[src/rtl/ccg_seq_pkg.sv]
// Shared types and constants for the combinational-circuit vector sequencer.
// Holds FSM state codes, MISR defaults and the signature update function.
package ccg_seq_pkg;

  localparam int unsigned CCG_SIG_W = 16;
  localparam logic [CCG_SIG_W-1:0] CCG_MISR_POLY = 16'h1021;

  localparam logic [1:0] ST_IDLE   = 2'd0;
  localparam logic [1:0] ST_SETTLE = 2'd1;
  localparam logic [1:0] ST_EMIT   = 2'd2;
  localparam logic [1:0] ST_DONE   = 2'd3;

  // One MISR step at the default width and polynomial
  function automatic logic [CCG_SIG_W-1:0] misr_next(input logic [CCG_SIG_W-1:0] sig,
                                                     input logic [CCG_SIG_W-1:0] data);
    misr_next = {sig[CCG_SIG_W-2:0], 1'b0} ^ (sig[CCG_SIG_W-1] ? CCG_MISR_POLY : '0) ^ data;
  endfunction

endpackage

[src/rtl/ccg_vector_sequencer_misr.sv]
// Multiple-input signature register with synchronous clear and update enable.
module ccg_misr
  import ccg_seq_pkg::*;
#(
  parameter int unsigned     SIG_W     = CCG_SIG_W,
  parameter logic [SIG_W-1:0] MISR_POLY = CCG_MISR_POLY
) (
  input  logic             clk,
  input  logic             rst_n,
  input  logic             clr,
  input  logic             en,
  input  logic [SIG_W-1:0] data,
  output logic [SIG_W-1:0] sig
);

  logic [SIG_W-1:0] sig_q;
  logic [SIG_W-1:0] sig_d;

  always_comb begin
    sig_d = sig_q;
    if (clr) begin
      sig_d = '0;
    end else if (en) begin
      sig_d = {sig_q[SIG_W-2:0], 1'b0} ^ (sig_q[SIG_W-1] ? MISR_POLY : '0) ^ data;
    end
  end

  always_ff @(posedge clk or negedge rst_n) begin
    if (!rst_n) sig_q <= '0;
    else        sig_q <= sig_d;
  end

  assign sig = sig_q;

endmodule

[src/rtl/ccg_vector_sequencer.sv]
// Sweeps every input vector through a combinational circuit, streams each
// (vector, response) pair over valid/ready and folds responses into a MISR.
module ccg_vector_sequencer
  import ccg_seq_pkg::*;
#(
  parameter int unsigned      N_IN      = 7,
  parameter int unsigned      N_OUT     = 7,
  parameter int unsigned      SIG_W     = CCG_SIG_W,
  parameter logic [SIG_W-1:0] MISR_POLY = CCG_MISR_POLY,
  parameter int unsigned      SETTLE    = 1
) (
  input  logic              clk,
  input  logic              rst_n,
  input  logic              start,
  output logic [N_IN-1:0]   vec_o,
  input  logic [N_OUT-1:0]  resp_i,
  output logic              pair_valid,
  input  logic              pair_ready,
  output logic [N_IN-1:0]   pair_vec,
  output logic [N_OUT-1:0]  pair_resp,
  output logic              busy,
  output logic              done,
  output logic [SIG_W-1:0]  signature
);

  localparam int unsigned      CNT_W     = (SETTLE > 1) ? $clog2(SETTLE) : 1;
  localparam logic [CNT_W-1:0] SETTLE_LD = CNT_W'(SETTLE - 1);
  localparam logic [N_IN:0]    VEC_LAST  = {1'b0, {N_IN{1'b1}}};

  logic [1:0]       state_q, state_d;
  logic [N_IN:0]    vec_q, vec_d;
  logic [CNT_W-1:0] cnt_q, cnt_d;
  logic             pair_valid_q, pair_valid_d;
  logic [N_IN-1:0]  pair_vec_q, pair_vec_d;
  logic [N_OUT-1:0] pair_resp_q, pair_resp_d;
  logic             busy_q, busy_d;
  logic             done_q, done_d;
  logic             misr_clr_c;
  logic             misr_en_c;

  always_comb begin
    state_d      = state_q;
    vec_d        = vec_q;
    cnt_d        = cnt_q;
    pair_valid_d = pair_valid_q;
    pair_vec_d   = pair_vec_q;
    pair_resp_d  = pair_resp_q;
    busy_d       = busy_q;
    done_d       = 1'b0;
    misr_clr_c   = 1'b0;
    misr_en_c    = 1'b0;
    case (state_q)
      ST_IDLE: begin
        if (start) begin
          state_d    = ST_SETTLE;
          vec_d      = '0;
          cnt_d      = SETTLE_LD;
          busy_d     = 1'b1;
          misr_clr_c = 1'b1;
        end
      end
      ST_SETTLE: begin
        // Response is only trusted on the final settle cycle
        if (cnt_q == '0) begin
          pair_resp_d  = resp_i;
          pair_vec_d   = vec_q[N_IN-1:0];
          pair_valid_d = 1'b1;
          state_d      = ST_EMIT;
        end else begin
          cnt_d = cnt_q - 1'b1;
        end
      end
      ST_EMIT: begin
        if (pair_valid_q && pair_ready) begin
          misr_en_c    = 1'b1;
          pair_valid_d = 1'b0;
          if (vec_q == VEC_LAST) begin
            state_d = ST_DONE;
            done_d  = 1'b1;
          end else begin
            vec_d   = vec_q + 1'b1;
            cnt_d   = SETTLE_LD;
            state_d = ST_SETTLE;
          end
        end
      end
      ST_DONE: begin
        busy_d  = 1'b0;
        state_d = ST_IDLE;
      end
      default: state_d = ST_IDLE;
    endcase
  end

  always_ff @(posedge clk or negedge rst_n) begin
    if (!rst_n) begin
      state_q      <= ST_IDLE;
      vec_q        <= '0;
      cnt_q        <= '0;
      pair_valid_q <= 1'b0;
      pair_vec_q   <= '0;
      pair_resp_q  <= '0;
      busy_q       <= 1'b0;
      done_q       <= 1'b0;
    end else begin
      state_q      <= state_d;
      vec_q        <= vec_d;
      cnt_q        <= cnt_d;
      pair_valid_q <= pair_valid_d;
      pair_vec_q   <= pair_vec_d;
      pair_resp_q  <= pair_resp_d;
      busy_q       <= busy_d;
      done_q       <= done_d;
    end
  end

  ccg_misr #(
    .SIG_W     (SIG_W),
    .MISR_POLY (MISR_POLY)
  ) u_misr (
    .clk   (clk),
    .rst_n (rst_n),
    .clr   (misr_clr_c),
    .en    (misr_en_c),
    .data  (SIG_W'(pair_resp_q)),
    .sig   (signature)
  );

  assign vec_o      = vec_q[N_IN-1:0];
  assign pair_valid = pair_valid_q;
  assign pair_vec   = pair_vec_q;
  assign pair_resp  = pair_resp_q;
  assign busy       = busy_q;
  assign done       = done_q;

endmodule

[config.mk]
export PLATFORM = asap7
export DESIGN_NAME = ccg_vector_sequencer
export DESIGN_NICKNAME = d
export VERILOG_FILES = /design/src/rtl/ccg_seq_pkg.sv /design/src/rtl/ccg_vector_sequencer_misr.sv /design/src/rtl/ccg_vector_sequencer.sv
export SDC_FILE = /design/constraint.sdc
export NUM_CORES = 1
export LEC_CHECK = 0
export ABC_AREA = 1
export BUFFER_PORTS_ARGS = -buffer_cell BUFx4_ASAP7_75t_R
export CAP_MARGIN = 20
export CORE_MARGIN = 1
export CORE_UTILIZATION = 60
export CORNER = BC
export DETAILED_ROUTE_END_ITERATION = 7
export PLACE_DENSITY = 0.84
export SLEW_MARGIN = 10
export SYNTH_ARGS = -nofsm -noshare
export SYNTH_HDL_FRONTEND = slang
export SYNTH_SLANG_ARGS = --single-unit
[constraint.sdc]
# times in ps, capacitances in fF
create_clock -name clk -period 250 [get_ports clk]
set_input_delay 37.5 -clock clk [delete_from_list [all_inputs] [get_ports clk]]
set_output_delay 37.5 -clock clk [all_outputs]
set_load 1 [all_outputs]
==> Word level (Yosys, flattened, before mapping) <==
Cells that the tools add are included.
{ "classes": {"n_addsub": 2, "eq_ne": 8, "mux": 29, "bitwise": 3, "reduce_logical": 13} }
{ "ops": {"columns": ["cell", "count"], "rows": [
  ["$mux W16", 2],
  ["$mux W8", 3],
  ["$pmux W8 S2", 1],
  ["$xor A16 B16 Y16", 1],
  ["$xor A16 B7 Y16", 1],
  ["$mux W1", 14],
  ["$mux W13", 1],
  ["$add A8 B1 Y8 const B", 1],
  ["$eq A8 B7 Y1 const B", 1],
  ["$mux W2", 4],
  ["$ne A2 B2 Y1 const B", 4],
  ["$pmux W2 S4", 1],
  ["$reduce_and A4 Y1", 2],
  ["$reduce_bool A2 Y1", 4],
  ["$reduce_and A3 Y1", 2],
  ["$eq A2 B2 Y1 const B", 2],
  ["$pmux W1 S2", 2],
  ["$reduce_and A2 Y1", 2],
  ["$pmux W1 S3", 1],
  ["$reduce_bool A3 Y1", 1],
  ["$eq A2 B1 Y1 const B", 1],
  ["$logic_not A2 Y1", 1],
  ["$logic_and A1 B1 Y1", 1],
  ["$not A1 Y1", 1],
  ["$sub A1 B1 Y1 const B", 1]
]} }
{ "totals": {"ff_bits": 44, "inputBits": 11, "output_inout_bits": 40, "word_cells": 64} }

==> Logic depth before layout (Yosys ltp) <==
Gate-level depths: netlist (run 1).
{ "logic_depth": {"depth_word": 5, "ltp_mapped": 8, "mapped_depth_nobuf": 7} }

==> Modules after synthesis <==
From an unflattened synthesis (run 1), not the netlist that was laid out.
{ "hier_totals": {"cells_unflattened": 244, "area_unflattened_um2": 35.546} }
{ "modules_own_cells": {"columns": ["module", "n_inst", "cells_each", "area_each_um2", "seq_area_each_um2"], "rows": [
  ["ccg_vector_sequencer", 1, 163, 22.176, 10.235],
  ["ccg_misr", 1, 81, 13.370, 6.065]
]} }

==> Worst setup path after synthesis (run 1) <==
Ideal clock, no wire load.
{ "synth_path": {"kind": "register to register", "start": "register state_q[0]", "end": "register vec_q[5]", "setup_ps": 15.3, "arrival_time_ps": 155.7, "t_required_ps": 234.7, "setup_slack_ps": 79.0, "path_stages_with_launch": 9, "path_buffers": 1, "synth_period_minus_slack_ps": 171.0, "cell_sequence": "DFFASRHQNx1 -> INVx4 -> NOR2x2 -> NAND2x2 -> INVx4 -> NOR2x2 -> BUFx12f -> OAI21x1 -> OAI21x1"} }
{ "synth_via": {"elab_chain_len": 3, "word_cells_on_any_way": 8, "classes_between": "4 x eq/ne; 1 x mux; 3 x reduce/logical"} }
{ "synth_lines": {"columns": ["item", "line", "rtl"], "rows": [
  ["start: declaration", "ccg_vector_sequencer.sv:30", "logic [1:0] state_q, state_d;"],
  ["start signal: assignment", "ccg_vector_sequencer.sv:106", "state_q <= state_d;"],
  ["$eq A2 B2 Y1 / $logic_not A2 Y1 (equally long branches)", "ccg_vector_sequencer.sv:52", "case (state_q)"],
  ["$ne A2 B2 Y1 (no line) / $reduce_bool A2 Y1 (equally long branches)", null, null],
  ["$reduce_and A4 Y1 (no line)", null, null],
  ["end signal: assignment", "ccg_vector_sequencer.sv:107", "vec_q <= vec_d;"],
  ["end: declaration", "ccg_vector_sequencer.sv:31", "logic [N_IN:0] vec_q, vec_d;"]
]} }
Several ways; a longest one is shown, not always the timed one.
A chain may end at the register's enable or synchronous reset.

==> Final worst setup path (run 1) <==
{ "layout_path": {"start": "register state_q[0]", "end": "register u_misr.sig_q[13], in the netlist u_misr.sig[13]"} }
{ "layout_via": {"elab_chain_len": 3, "word_cells_on_any_way": 6, "classes_between": "1 x eq/ne; 3 x mux; 2 x reduce/logical"} }
{ "layout_lines": {"columns": ["item", "line", "rtl"], "rows": [
  ["$eq A2 B2 Y1 / $logic_not A2 Y1 (equally long branches)", "ccg_vector_sequencer.sv:52", null],
  ["$mux W1", "ccg_vector_sequencer.sv:52", null],
  ["$reduce_bool A2 Y1 (no line) / $mux W16 (equally long branches)", null, null],
  ["end signal: assignment", "ccg_vector_sequencer_misr.sv:30", "else sig_q <= sig_d;"],
  ["end: declaration", "ccg_vector_sequencer_misr.sv:16", "logic [SIG_W-1:0] sig_q;"]
]} }
Several ways; a longest one is shown, not always the timed one.

==> results.json, run 1 <==
{
  "post_cts_resize_count": 0,
  "grt_pass1_wl_um": 911,
  "synth_seq_cells": 43,
  "max_freq_mhz": 5070,
  "regArea_sq_um": 16.3,
  "synth.avg_cell_area_sq_um": 0.150,
  "power_density_mw_per_mm2": 22800,
  "p_clk_frac": 0.114,
  "ir_drop_mv": 4.24,
  "htree_levels": 2,
  "drc": 0,
  "finalPower_uw": 922,
  "viasPerCell": 5.74,
  "cp.arrival_ps": 223,
  "grtUsageTotal": 0.0822,
  "cp.required_ps": 275,
  "top_usage_layer": "M2",
  "crit_fanout": 22,
  "maxCapViolCount": 0,
  "design.core.area_sq_um": 53.5,
  "ant_nets": 0,
  "syn_to_final_growth_pct": 23.5,
  "cts_sinks": 43,
  "cts_tree": "done",
  "setup_viol": 0,
  "place_hpwl_um": 431,
  "finalNetCount": 315,
  "dieArea_sq_um": 88.2,
  "cpMaxStageDelayCell": "DFFASRHQNx1",
  "cp-end-kind": "flop",
  "min_path_type": "in -> async",
  "syn_inst": 219,
  "cts_hold_buf": 0,
  "overflow": 0,
  "globalplace.congestion": 0.517,
  "place_inst": 351,
  "cp_num_buf_inv": 2,
  "dr_total_vias": 2050,
  "ios": 51,
  "clk_latency_ps": 39,
  "final_util": 0.757,
  "drt_iter0_drc": 27,
  "root_buffer": "BUFx2",
  "use_m3": 0.163,
  "grt_pass1_vias": 2014,
  "tns_ps": 0,
  "async_flop_share": 1.00,
  "p_seq_frac": 0.375,
  "use_m2": 0.178,
  "swShare": 0.402,
  "synth_cell_type_count": 28,
  "reg2reg_depth": 6,
  "port_buffers": 50,
  "worstReg2RegEnd": "u_misr.sig[13]$_DFFE_PN0P_",
  "regToRegSetupSlack_ps": 53,
  "skew_ps": 3.50,
  "fp-row-count": 27,
  "p_int_uw": 551,
  "drt_first_pass_iters": 3,
  "wire_per_inst_um": 1.53,
  "status": "finished clean",
  "p_leak_nw": 18.8,
  "die_h_um": 9.39,
  "critPathMaxStageDelay_ps": 62,
  "gr-usage-m4": 0.0303,
  "p_comb_frac": 0.510,
  "slew-limit-headroom": 0.772,
  "antenna_cells": 0,
  "fin_hold_ws_ps": 9.79,
  "hold_violations": 0,
  "clockBufferDepth": 2,
  "yosys.area.top_type": "DFFASRHQNx1",
  "period_needed_ps": 197,
  "cp_top_family": "simple AND/OR/NAND/NOR gates",
  "start_kind": "flop",
  "yosysSeqAreaShare": 0.497,
  "syn-cell-area_sq_um": 32.8,
  "grt_max_degree": 44,
  "multi_input_area_sq_um": 12.8,
  "r2r_start": "state_q[0]$_DFFE_PN0P_",
  "initial_core_util": 0.612,
  "synth_flop_cell": "DFFASRHQNx1",
  "cts_buffers": 5,
  "drive_above_1_share": 0.284,
  "fillers": 300,
  "yosys-top-cells-area": "DFFASRHQNx1 (50%), NOR2x1 (6.1%), INVx1 (6.0%), OAI21x1 (5.0%), XOR2x2 (4.9%)",
  "die_x_um": 9.39,
  "slew_violations": 0,
  "post-cts-setup-buffers": 0,
  "crit_path_cell_trace": "INVx4 > NOR2x2 > NAND2x2 > INVx4 > NOR2x2 > AO22x1",
  "rsz0062_at_grt": "false",
  "yosysWarnings": 1,
  "stdcell_count": 357,
  "p_switching_uw": 371,
  "final_common_cell": "BUFx4",
  "tightest_slew_ps": 73.0,
  "period_share": 0.788,
  "crit_type": "reg -> reg",
  "cts.clk_slew.worst_paths_ps": 25,
  "synth.top_cell.area_share": 0.497,
  "mostFrequentLayoutCells": "BUFx4 (50), INVx1 (45), DFFASRHQNx1 (43), TIEHIx1 (43), NOR2x1 (23)",
  "routed_wl_um": 547
}
[cell families after synthesis]
group / count (synthesis) / share of synthesized area
compound gates: 54 / 0.185
xor+xnor: 10 / 0.0489
buf+inv: 64 / 0.112
flops: 43 / 0.497
other cells: 1 / 0.00133
simple gates: 47 / 0.155
[cell usage after synthesis (all sizes together) (2+ instances only)]
cell type and number:
INV 49, AOI21 4, NOR2 27, NAND2 10
AO22 16, OAI21 14, XOR2 10, AND3 2
AO21 18, NOR3 4, DFFASRHQN 43, BUF 15
OR3 2
[area by class of cell]
type                    instances  area share
tie cells                      43      0.0464
multi-input cells             111       0.315
clock buffers                   6      0.0108
repair buffers                 51       0.130
well taps                      54      0.0389
flip-flops and latches         43       0.402
inverters                      49      0.0569
[flip-flops by register name, indices dropped and copies added, names as in the netlist]
name        count
pair_valid      1
busy            1
pair_vec        7
u_misr.sig     16
state_q         2
vec_q           8
done            1
pair_resp       7
[how the worst max path moves through the flow]
stage                      startpoint                          to  slack (ps)  cells past startpoint
3_5_place_dp   state_q[0]$_DFFE_PN0P_   u_misr.sig[4]$_DFFE_PN0P_          58                      6
6_report       state_q[0]$_DFFE_PN0P_  u_misr.sig[13]$_DFFE_PN0P_          53                      6
4_1_cts        state_q[0]$_DFFE_PN0P_  u_misr.sig[13]$_DFFE_PN0P_          54                      6
2_1_floorplan  state_q[0]$_DFFE_PN0P_        vec_q[5]$_DFFE_PN0P_          79                      8
5_1_grt        state_q[0]$_DFFE_PN0P_  u_misr.sig[13]$_DFFE_PN0P_          44                      6
3_3_place_gp   state_q[0]$_DFFE_PN0P_   u_misr.sig[2]$_DFFE_PN0P_          62                      6
[worst register-to-register path: stages, from the launching register on]
cell	delay [ps]
DFFASRHQNx1	62
INVx4	12
NOR2x2	17
NAND2x2	20
INVx4	16
NOR2x2	33
AO22x1	24
[routing by layer]
metal  routed length, um  vias to the layer above
M7                     0                        -
M6                     0                        0
M5                    29                        0
M4                    57                       35
M3                   274                      119
M2                   185                     1101
M1                     -                      795
[per-stage QoR]
step	instance area [sq um]	setup slack, ps
2_1_floorplan	34.6	79.0
3_3_place_gp	40.1	61.7
3_5_place_dp	40.1	57.9
4_1_cts	40.5	53.6
5_1_grt	40.5	43.5
6_report	40.5	53.0
[power by group through the flow]
| stage | combinational, mW | sequential (mW) | clock [mW] |
|---|---|---|---|
| global route | 0.494 | 0.351 | 0.114 |
| finish | 0.471 | 0.346 | 0.105 |
| floorplan | 0.371 | 0.340 | 0 |
| CTS | 0.474 | 0.347 | 0.108 |
| global placement | 0.467 | 0.352 | 0 |
| detailed placement | 0.472 | 0.353 | 0 |
(Power assumes the default switching activity.)
==> inputs of run 2 (changes only) <==
- CORE_UTILIZATION: 60 -> 50
- PLACE_DENSITY: 0.84 -> 0.74
- clock period: 250 -> 180 ps (I/O delays scaled with it)
==> results.json, run 2 (synthesized netlist as in run 1, its figures left out) <==
{
  "fillers": 338,
  "tns_ps": 0,
  "syn_to_final_growth_pct": 28.6,
  "clockBufferDepth": 2,
  "slew-limit-headroom": 0.702,
  "multi_input_area_sq_um": 12.8,
  "cts_buffers": 5,
  "crit_fanout": 4,
  "regToRegSetupSlack_ps": 9,
  "power_density_mw_per_mm2": 32000,
  "drive_above_1_share": 0.326,
  "wire_per_inst_um": 1.48,
  "grt_pass1_vias": 1936,
  "regArea_sq_um": 16.3,
  "place_hpwl_um": 430,
  "status": "finished clean",
  "place_ws_ps": 13.4,
  "worst_slack_ps": 7.64,
  "htree_levels": 2,
  "cts_sinks": 43,
  "worstReg2RegEnd": "vec_q[1]$_DFFE_PN0P_",
  "design.core.area_sq_um": 63.0,
  "grtUsageTotal": 0.0719,
  "ant_nets": 0,
  "post_cts_resize_count": 0,
  "drc": 0,
  "period_share": 0.958,
  "skew_ps": 3.82,
  "port_buffers": 50,
  "p_leak_nw": 20.6,
  "antenna_cells": 0,
  "dieArea_sq_um": 102,
  "cts_tree": "done",
  "drt_iter0_drc": 74,
  "fp-row-count": 29,
  "rsz0062_at_grt": "false",
  "setup_viol": 0,
  "slew_violations": 0,
  "routed_wl_um": 562,
  "reg2reg_depth": 7,
  "die_x_um": 10.1,
  "drt_first_pass_iters": 3,
  "dr_total_vias": 2179,
  "root_buffer": "BUFx2",
  "cp.required_ps": 153,
  "fin_hold_ws_ps": 2.84,
  "overflow": 0,
  "crit_type": "reg -> out",
  "die_h_um": 10.1,
  "max_freq_mhz": 5800,
  "ir_drop_mv": 5.91,
  "ios": 51,
  "globalplace.congestion": 0.526,
  "finalNetCount": 332,
  "maxCapViolCount": 0,
  "cts.clk_slew.worst_paths_ps": 29,
  "hold_violations": 0,
  "min_path_type": "in -> async",
  "viasPerCell": 5.73,
  "grt_max_degree": 44,
  "mostFrequentLayoutCells": "BUFx4 (50), INVx1 (45), DFFASRHQNx1 (43), TIEHIx1 (43), NOR2x1 (23)",
  "start_kind": "flop",
  "grt_pass1_wl_um": 919,
  "tightest_slew_ps": 95.3,
  "r2r_start": "state_q[0]$_DFFE_PN0P_",
  "cp.arrival_ps": 145,
  "initial_core_util": 0.520,
  "largest_reg_flops": 16,
  "clk_latency_ps": 40,
  "period_needed_ps": 172,
  "cp-end-kind": "primary output",
  "final_common_cell": "BUFx4"
}
run 2: cell types whose count changed in the layout (fill, tap and decap cells not counted), sizes merged:
| cell | before | now |
|---|---|---|
| INV | 49 | 51 |
| BUF | 57 | 74 |
run 2: report_power, final:
| group | internal [mW] | total [mW] | switching, mW |
|---|---|---|---|
| Sequential | 0.388 | 0.466 | 0.0781 |
| Combinational | 0.370 | 0.712 | 0.341 |
| Clock | 0.0512 | 0.170 | 0.119 |
| Total | 0.810 | 1.35 | 0.538 |
run 2: how the worst max path moves through the flow:
stage	startpoint	end	slack, ps	depth (start not counted)
detailed placement	vec_q[2]$_DFFE_PN0P_	vec_q[0]$_DFFE_PN0P_	13	6
global route	vec_q[5]$_DFFE_PN0P_	vec_o[5]	1	2
CTS	vec_q[1]$_DFFE_PN0P_	vec_o[1]	0.7	3
global placement	vec_q[2]$_DFFE_PN0P_	vec_q[1]$_DFFE_PN0P_	16	6
finish	vec_q[5]$_DFFE_PN0P_	vec_o[5]	8	2
floorplan	state_q[0]$_DFFE_PN0P_	vec_q[5]$_DFFE_PN0P_	9	8
run 2: final cells by class:
cell class | count | area share
Clock buffer | 6 | 0.0104
Sequential cell | 43 | 0.386
Inverter | 49 | 0.0546
Clock inverter | 2 | 0.00346
Timing Repair Buffer | 68 | 0.158
Tie cell | 43 | 0.0446
Tap cell | 58 | 0.0401
Multi-Input combinational cell | 111 | 0.302
run 2: metal layers:
metal	GRT usage	share of wire	vias to the layer above	wire length, um
M2	0.166	0.36	1201	205
M5	0.0241	0.050	0	28
M7	0	0	-	0
M1	-	-	831	-
M6	0	0	0	0
M4	0.0300	0.087	37	49
M3	0.135	0.49	110	278
run 2: worst max-delay path: stages, from the launching register on:
cell         delay, ps
DFFASRHQNx1         56
INVx1               24
BUFx4               25
run 2: through the flow:
stage	std cells	cell area (sq um)	util	power [mW]
3_5_place_dp	364	41.0	0.650	1.18
3_3_place_gp	364	41.0	0.650	1.18
6_report	380	42.2	0.670	1.35
4_1_cts	374	41.7	0.662	1.35
2_1_floorplan	261	34.6	-	0.988
5_1_grt	380	42.2	0.670	1.40
run 2: repair_timing:
action	4_1_cts	5_1_grt
endpoints found under the setup margin	1	2
setup buffers	1	2
hold buffers	1	4
endpoints found under the hold margin	28	4
==> inputs of run 3 (changes only) <==
- CELL_PAD_IN_SITES_DETAIL_PLACEMENT: unset -> 0
- CELL_PAD_IN_SITES_GLOBAL_PLACEMENT: unset -> 1
- CORE_UTILIZATION: 50 -> 40
==> results.json, run 3 (synthesized netlist as in run 1, its figures left out) <==
{
  "fillers": 443,
  "period_needed_ps": 174,
  "ant_nets": 0,
  "cts.clk_slew.worst_paths_ps": 31,
  "cts_tree": "done",
  "place_hpwl_um": 455,
  "final_common_cell": "BUFx4",
  "ios": 51,
  "maxCapViolCount": 0,
  "m3_wirelength_um": 299,
  "cp-startpoint": "vec_q[4]$_DFFE_PN0P_",
  "mostFrequentLayoutCells": "BUFx4 (50), INVx1 (44), DFFASRHQNx1 (43), TIEHIx1 (43), NOR2x1 (23)",
  "holdCritStartpoint": "resp_i[5]",
  "regToRegSetupSlack_ps": 10,
  "overflow": 0,
  "syn_to_final_growth_pct": 30.1,
  "cp.required_ps": 153,
  "cts_sinks": 43,
  "port_buffers": 50,
  "fp-row-count": 33,
  "tightest_slew_ps": 79.8,
  "critPathMaxStageDelay_ps": 50,
  "stdcell_count": 391,
  "initial_core_util": 0.408,
  "clockBufferDepth": 2,
  "root_buffer": "BUFx2",
  "drt_iter0_drc": 25,
  "rsz0062_at_grt": "false",
  "fin_hold_ws_ps": 2.30,
  "crit_path_cell_trace": "BUFx3 > INVx1 > BUFx4",
  "cp_num_buf_inv": 3,
  "placed_area_sq_um": 41.3,
  "finalNetCount": 335,
  "final_util": 0.531,
  "design.core.area_sq_um": 80.4,
  "r2r_start": "vec_q[5]$_DFFE_PN0P_",
  "period_share": 0.965,
  "slew-limit-headroom": 0.751,
  "dr_total_vias": 2200,
  "routed_wl_um": 595,
  "cts_buffers": 5,
  "p_leak_nw": 20.8,
  "antenna_cells": 0,
  "crit_type": "reg -> out",
  "tns_ps": 0,
  "die_h_um": 11.1,
  "htree_levels": 2,
  "wire_per_inst_um": 1.52,
  "grt_max_degree": 44,
  "grt_pass1_wl_um": 969,
  "dieArea_sq_um": 122,
  "skew_ps": 4.08,
  "drc": 0,
  "largest_reg_flops": 16,
  "grt_pass1_vias": 2038,
  "place_ws_ps": 15.8,
  "crit_fanout": 3,
  "hold_violations": 0,
  "drive_above_1_share": 0.335,
  "grtUsageTotal": 0.0617,
  "final_cell_area_sq_um": 42.7,
  "wl_m2_um": 226,
  "cp.arrival_ps": 147,
  "viasPerCell": 5.63,
  "clk_latency_ps": 42,
  "slew_violations": 0,
  "min_path_type": "in -> reg",
  "max_freq_mhz": 5760,
  "status": "finished clean",
  "die_x_um": 11.1,
  "setup_viol": 0,
  "ir_drop_mv": 5.60,
  "drt_first_pass_iters": 2,
  "finalPower_mw": 1.36,
  "power_density_mw_per_mm2": 31800,
  "m4_length_um": 46,
  "cp-end-kind": "primary output",
  "place_inst": 373,
  "worst_slack_ps": 6.28,
  "cp_top_family": "buffers and inverters",
  "globalplace.congestion": 0.499,
  "start_kind": "flop",
  "cpMaxStageDelayCell": "DFFASRHQNx1"
}
run 3: cell types whose count changed in the layout (fill, tap and decap cells not counted):
| cell | delta |
|---|---|
| BUFx2 | +1 |
| BUFx3 | +1 |
| INVx1 | -1 |
| INVx2 | +1 |
| INVx4 | +1 |
run 3: worst paths after layout:
path | end | cells past startpoint
min in group asynchronous | pair_resp[3]$_DFFE_PN0P_ | 2
setup / recovery | vec_o[4] | 3
hold reg to reg | busy$_DFFE_PN0P_ | 1
hold / removal | pair_resp[5]$_DFFE_PN0P_ | 2
setup reg to reg | vec_q[3]$_DFFE_PN0P_ | 7
max in group asynchronous | vec_q[4]$_DFFE_PN0P_ | 2
run 3: worst reg2reg max path, stage delays in order (launching register included):
cell and delay, ps:
DFFASRHQNx1 52, BUFx3 18, NOR2x1 9, NAND2x1 17, NOR2x2 12, NAND2x1 14, NAND2x2 18, OAI21x1 15
run 3: power by group:
group / total (mW) / internal [mW] / switching, mW
combinational: 0.715 / 0.372 / 0.343
clock: 0.176 / 0.0483 / 0.128
sequential: 0.465 / 0.388 / 0.0772
run 3: routing by layer:
| metal | track usage | part of all wire |
|---|---|---|
| M5 | 0.0164 | 0.039 |
| M3 | 0.127 | 0.50 |
| M4 | 0.0253 | 0.077 |
| M7 | 0 | 0 |
| M2 | 0.132 | 0.38 |
| M6 | 0 | 0 |
run 3: final cells by class:
cell class,instances,area (sq um),area share
flip-flops and latches,43,16.3,0.382
multi-input cells,111,12.8,0.299
repair buffers,71,6.90,0.162
inverters,49,2.32,0.0543
well taps,66,1.92,0.0451
tie cells,43,1.88,0.0441
clock buffers,5,0.365,0.00854
clock inverters,3,0.233,0.00547
run 3: repair_timing:
action,CTS,global route
gates resized for setup,0,1
gates cloned,0,0
hold endpoints to repair,45,3
hold buffers,4,3
setup buffers,2,1
endpoints found under the setup margin,2,2
